`config.mk`:
```
export PLATFORM = asap7
export DESIGN_NAME = instr_fetch
export DESIGN_NICKNAME = d
export VERILOG_FILES = /design/src/rtl/instr_fetch.sv
export SDC_FILE = /design/constraint.sdc
export NUM_CORES = 1
export LEC_CHECK = 0
export BUFFER_PORTS_ARGS = -buffer_cell BUFx2_ASAP7_75t_R
export CAP_MARGIN = 15
export CORE_ASPECT_RATIO = 0.6
export CORE_MARGIN = 1.2
export CORE_UTILIZATION = 40
export CORNER = WC
export CTS_CLUSTER_DIAMETER = 5
export DETAILED_ROUTE_END_ITERATION = 10
export HOLD_SLACK_MARGIN = 10.0
export SLEW_MARGIN = 20
export SYNTH_ARGS = -nofsm -noshare
export SYNTH_HDL_FRONTEND = slang
export SYNTH_SLANG_ARGS = --single-unit
export TNS_END_PERCENT = 100
```
`constraint.sdc`:
```
# times in ps, capacitances in fF
create_clock -name clk -period 1260 [get_ports clk]
set_clock_uncertainty 10 [all_clocks]
set_input_delay 126 -clock clk [delete_from_list [all_inputs] [get_ports clk]]
set_output_delay 126 -clock clk [all_outputs]
set_load 5 [all_outputs]
```
`src/rtl/instr_fetch.sv`:
```
// Instruction fetch unit: one outstanding memory read at a time, results buffered in a
// 2-entry {instruction, pc} FIFO. Defining FETCH_TIMEOUT_EN adds a response timeout.
module instr_fetch #(
    parameter int DWIDTH         = 16,
    parameter int IWIDTH         = 16,
    parameter int TIMEOUT_CYCLES = 255
) (
    input  logic              clk,
    input  logic              rst_n,
    input  logic              fetch_en,
    input  logic              flush,
    input  logic [DWIDTH-1:0] pc_in,
    output logic              pc_en_out,
    output logic [1:0]        pc_ctrl_out,
    output logic              mem_req,
    output logic [DWIDTH-1:0] mem_addr,
    input  logic              mem_gnt,
    input  logic              mem_rvalid,
    input  logic [IWIDTH-1:0] mem_rdata,
    output logic              ir_valid,
    output logic [IWIDTH-1:0] ir_data,
    output logic [DWIDTH-1:0] ir_pc,
    input  logic              ir_ready,
    output logic              busy,
    output logic              fetch_err
);

    localparam logic [1:0] ST_IDLE  = 2'd0;
    localparam logic [1:0] ST_REQ   = 2'd1;
    localparam logic [1:0] ST_WAIT  = 2'd2;
    localparam logic [1:0] ST_DRAIN = 2'd3;

    logic [1:0]        state_q, state_d;
    logic [1:0]        count_q, count_d;
    logic [IWIDTH-1:0] data0_q, data0_d, data1_q, data1_d;
    logic [DWIDTH-1:0] addr0_q, addr0_d, addr1_q, addr1_d;
    logic [DWIDTH-1:0] req_pc_q, req_pc_d;
    logic              grant_s, push_s, pop_s, err_s, tmo_hit_s;
    logic              start_idle_s, start_wait_s;
    logic [1:0]        cnt_pop_s, cnt_new_s;

    // Flush overrides every FIFO update and suppresses the PC increment on a grant.
    assign grant_s      = (state_q == ST_REQ) && mem_gnt && !flush;
    assign push_s       = (state_q == ST_WAIT) && mem_rvalid && !flush;
    assign pop_s        = (count_q != 2'd0) && ir_ready && !flush;
    assign cnt_pop_s    = count_q - {1'b0, pop_s};
    assign cnt_new_s    = cnt_pop_s + {1'b0, push_s};
    assign count_d      = flush ? 2'd0 : cnt_new_s;
    assign start_idle_s = fetch_en && !flush && !err_s && (count_q < 2'd2);
    assign start_wait_s = fetch_en && !err_s && (cnt_new_s < 2'd2);

    assign pc_en_out   = grant_s;
    assign pc_ctrl_out = grant_s ? 2'b01 : 2'b00;
    assign mem_req     = (state_q == ST_REQ);
    assign mem_addr    = (state_q == ST_REQ) ? pc_in : {DWIDTH{1'b0}};
    assign ir_valid    = (count_q != 2'd0);
    assign ir_data     = data0_q;
    assign ir_pc       = addr0_q;
    assign busy        = (state_q != ST_IDLE);
    assign fetch_err   = err_s;

`ifdef FETCH_TIMEOUT_EN
    localparam logic [7:0] TMO_LIMIT = TIMEOUT_CYCLES[7:0];

    logic [7:0] tmo_q, tmo_d;
    logic       err_q, err_d;
    logic       waiting_s;

    assign waiting_s = (state_q == ST_WAIT) || (state_q == ST_DRAIN);
    assign tmo_hit_s = waiting_s && !mem_rvalid && !flush && ((tmo_q + 8'd1) == TMO_LIMIT);
    assign err_s     = err_q;

    // Timeout counter runs only while a response is owed; outside WAIT/DRAIN it sits at zero.
    always_comb begin
        tmo_d = 8'd0;
        err_d = err_q;
        if (flush) begin
            tmo_d = 8'd0;
            err_d = 1'b0;
        end else if (tmo_hit_s) begin
            tmo_d = 8'd0;
            err_d = 1'b1;
        end else if (waiting_s && !mem_rvalid) begin
            tmo_d = tmo_q + 8'd1;
            err_d = err_q;
        end else begin
            tmo_d = 8'd0;
            err_d = err_q;
        end
    end

    // Timeout state registers.
    always_ff @(posedge clk or negedge rst_n) begin
        if (!rst_n) begin
            tmo_q <= 8'd0;
            err_q <= 1'b0;
        end else begin
            tmo_q <= tmo_d;
            err_q <= err_d;
        end
    end
`else
    assign tmo_hit_s = 1'b0;
    assign err_s     = 1'b0;
`endif

    // Next-state logic for the fetch sequencer.
    always_comb begin
        state_d  = state_q;
        req_pc_d = grant_s ? pc_in : req_pc_q;
        case (state_q)
            ST_IDLE: begin
                state_d = start_idle_s ? ST_REQ : ST_IDLE;
            end
            ST_REQ: begin
                if (mem_gnt) begin
                    state_d = flush ? ST_DRAIN : ST_WAIT;
                end else begin
                    state_d = flush ? ST_IDLE : ST_REQ;
                end
            end
            ST_WAIT: begin
                if (flush) begin
                    state_d = mem_rvalid ? ST_IDLE : ST_DRAIN;
                end else if (mem_rvalid) begin
                    state_d = start_wait_s ? ST_REQ : ST_IDLE;
                end else if (tmo_hit_s) begin
                    state_d = ST_IDLE;
                end else begin
                    state_d = ST_WAIT;
                end
            end
            ST_DRAIN: begin
                // The response owed to a flushed request is swallowed here; flush alone keeps waiting.
                if (mem_rvalid || tmo_hit_s) begin
                    state_d = ST_IDLE;
                end else begin
                    state_d = ST_DRAIN;
                end
            end
            default: begin
                state_d = ST_IDLE;
            end
        endcase
    end

    // FIFO storage: slot 0 is the head, a pop shifts slot 1 down before any push lands.
    always_comb begin
        data0_d = pop_s ? data1_q : data0_q;
        addr0_d = pop_s ? addr1_q : addr0_q;
        data1_d = data1_q;
        addr1_d = addr1_q;
        if (push_s && (cnt_pop_s == 2'd0)) begin
            data0_d = mem_rdata;
            addr0_d = req_pc_q;
        end else if (push_s) begin
            data1_d = mem_rdata;
            addr1_d = req_pc_q;
        end else begin
            data1_d = data1_q;
            addr1_d = addr1_q;
        end
    end

    // Sequencer and FIFO registers.
    always_ff @(posedge clk or negedge rst_n) begin
        if (!rst_n) begin
            state_q  <= ST_IDLE;
            count_q  <= 2'd0;
            data0_q  <= {IWIDTH{1'b0}};
            data1_q  <= {IWIDTH{1'b0}};
            addr0_q  <= {DWIDTH{1'b0}};
            addr1_q  <= {DWIDTH{1'b0}};
            req_pc_q <= {DWIDTH{1'b0}};
        end else begin
            state_q  <= state_d;
            count_q  <= count_d;
            data0_q  <= data0_d;
            data1_q  <= data1_d;
            addr0_q  <= addr0_d;
            addr1_q  <= addr1_d;
            req_pc_q <= req_pc_d;
        end
    end

endmodule

```
==> results_dict.tcl <==
set metrics [dict create \
    post-place-ws_ps 587 \
    htreeDepth 3 \
    critPathCaptureType "primary output" \
    netlist_instances 411 \
    leakagePower_nw 668 \
    postCtsSetupBuffers 0 \
    fp.dieArea_um2 216 \
    cts_buffer_depth 2 \
    final_max_slew_viol_count 0 \
    vias 4244 \
    die_width_um 18.2 \
    cp.required_ps 1124 \
    clk_pin_slew_ps 39 \
    m2Wirelength_um 527 \
    cp-start-kind "flip-flop" \
    gp_congestion 0.532 \
    cts_root_buf "BUFx4" \
    fin_nets 615 \
    initial_utilization 0.415 \
    critPathSlowestCell "DFFASRHQNx1" \
    drive_gt1_frac 0.327 \
    drc_errors 0 \
    grt_overflow 0 \
    syn_avg_cell_area_um2 0.146 \
    clock_latency_ps 93 \
    area_growth_pct 21.0 \
    wl_um 1230 \
    finalCritPeriodShare 0.623 \
    hold_buffers 0 \
    cpMostUsedCell "BUFx2" \
    yosysWarnings 1 \
    ys_types 26 \
    rsz0062_at_grt "no" \
    status "finished, final reports clean" \
    critPathKind "reg2out" \
    first_pass_iters 3 \
    max_stage_delay_ps 194 \
    grt_pass1_wl_um 1920 \
    wl_m4_um 114 \
    crit_fanout 23 \
    antenna_cells 0 \
    ys_ff_latch 84 \
    timing.hold.ws_ps 49.3 \
    max_cap_violations 0 \
    yosysSeqAreaShare 0.531 \
    dr_wl_m3_um 527 \
    vias_per_cell 6.54 \
    finalHoldViolCount 0 \
    relSlewSlack 0.234 \
    wire_per_inst_um 1.89 \
    die_h_um 11.9 \
    r2r_start "state_q[1]$_DFF_PN0_" \
    cts_sinks 84 \
    finalWorstSetupSlack_ps 475 \
    num-fill-cells 775 \
    fin_util 0.502 \
    worst_pin_slew_ps 245 \
    worst-path-buf-inv 2 \
    drt_iter0_drc 80 \
    ios 94 \
    coreArea_um2 145 \
    cts_tree "done" \
    netlist_area_um2 60.0 \
    ant_nets 0 \
    startpoint "state_q[1]$_DFF_PN0_" \
    grt_pass1_vias 3774 \
    grt_max_degree 55 \
    worstPathCellList "AND2x2, AND3x1, BUFx2, BUFx2" \
    setup_viol 0 \
    dpl_cell_area_um2 69.9 \
    power_per_cell_area_nw_per_um2 3460 \
    dp_hpwl_um 850 \
    crit_arrival_ps 649 \
    crit_family "flip-flops" \
    final_area_um2 72.6 \
    worst_ir_drop_vdd_v 0.00109 \
    portBuffers 91 \
    track_usage 0.0701 \
    rows 34 \
    numCtsBuffers 9 \
    fin_crit_ps 785 \
    hold_class "in2reg" \
    fmax_ghz 1.27 \
    cts_resized 0 \
    min-delay-start "mem_rdata[5]" \
    tns_ps 0 \
]
==> sequential cells by signal, indices dropped and copies added (netlist names) <==
name and cells:
req_pc_q 16, data1_q 16, count_q 2, ir_data 16
ir_pc 16, addr1_q 16, state_q 2
==> worst register-to-register path: cells and delay by family, from the launching register on <==
family / cells / stage delay, ps
AOI/OAI and AO/OA: 1 / 62
buffers and inverters: 2 / 170
DFF: 1 / 187
and+or+nand+nor: 2 / 149
==> layout make-up <==
cell class                 instances  area, µm²  area share
sequential                        84       31.8       0.439
multi-input combinational        238       22.7       0.313
timing repair buffer             101       7.93       0.109
tie                               86       3.76      0.0518
inverter                          56       2.46      0.0339
tap                               68       1.98      0.0273
clock buffer                      14       1.75      0.0241
clock inverter                     2      0.160     0.00221
==> power by group <==
part	switching, W	internal [W]	leakage, nW
clock network	0.0000203	0.0000206	33.4
registers	0.0000110	0.0000840	210
logic	0.0000649	0.0000501	425
==> per-layer routing <==
metal  share of wire  track usage  up-vias
M4             0.093       0.0266       67
M2              0.43        0.173     2340
M3              0.43        0.123      256
M6                 0            0        0
M1                 -            -     1581
M7                 0            0        -
M5             0.047       0.0229        0
==> stage by stage <==
step,instances,power [W]
floorplan,495,0.000186
global placement,629,0.000212
detailed placement,629,0.000212
CTS,645,0.000253
global route,649,0.000261
finish,649,0.000252
==> Yosys cell counts <==
cell	n	area, µm²
OA21x2	21	2.14
AND3x1	20	1.75
AO21x2	11	1.12
OR4x1	1	0.102
BUFx3	2	0.175
BUFx6f	8	1.17
BUFx4f	1	0.117
AND2x2	3	0.262
AND4x1	2	0.204
INVx1	55	2.41
AOI21x1	1	0.117
NOR2x1	32	2.80
DFFASRHQNx1	84	31.8
XNOR2x2	2	0.321
NAND2x1	50	4.37
TIEHIx1	1	0.0437
TIELOx1	1	0.0437
OR3x1	2	0.175
OA211x2	33	3.85
NAND3x1	1	0.160
AO22x1	1	0.131
AO21x1	56	4.90
OA33x2	1	0.146
BUFx2	20	1.46
INVx2	1	0.0583
NAND2x2	1	0.146
==> kinds of logic (layout without fill, tap and decap cells) <==
group | count (synthesis) | in the layout | share of synthesized area
AOI/OAI and AO/OA | 124 | 124 | 0.207
xor gates and xnor gates | 2 | 2 | 0.00534
buffers and inverters | 87 | 173 | 0.0897
DFF | 84 | 84 | 0.531
other | 2 | 86 | 0.00146
and+or+nand+nor | 112 | 112 | 0.166
==> final timing paths <==
check	to	depth (start not counted)	slack [ps]
worst max register to register	ir_pc[12]$_DFFE_PN0P_	5	656
worst max-delay path	pc_ctrl_out[0]	4	475
min in group asynchronous	ir_data[1]$_DFFE_PN0P_	1	52
max in group asynchronous	ir_data[15]$_DFFE_PN0P_	4	937
worst min register to register	addr1_q[3]$_DFFE_PN0P_	2	96
worst min-delay path	ir_data[5]$_DFFE_PN0P_	2	49
==> placed cells by master, fill, tap and decap left out <==
cell / count
BUFx12f: 2
NOR2x1: 32
BUFx4: 10
AND4x1: 2
AND2x2: 3
BUFx2: 96
OA21x2: 21
NAND2x1: 50
OR3x1: 2
OR4x1: 1
NAND2x2: 1
NAND3x1: 1
BUFx3: 1
OA33x2: 1
AOI21x1: 1
TIELOx1: 2
INVx1: 55
INVx2: 1
TIEHIx1: 84
BUFx6f: 2
INVx3: 1
BUFx8: 2
BUFx10: 2
AND3x1: 20
XNOR2x2: 2
AO22x1: 1
AO21x2: 11
AO21x1: 56
OA211x2: 33
INVx4: 1
DFFASRHQNx1: 84
(Power assumes the default switching activity.)
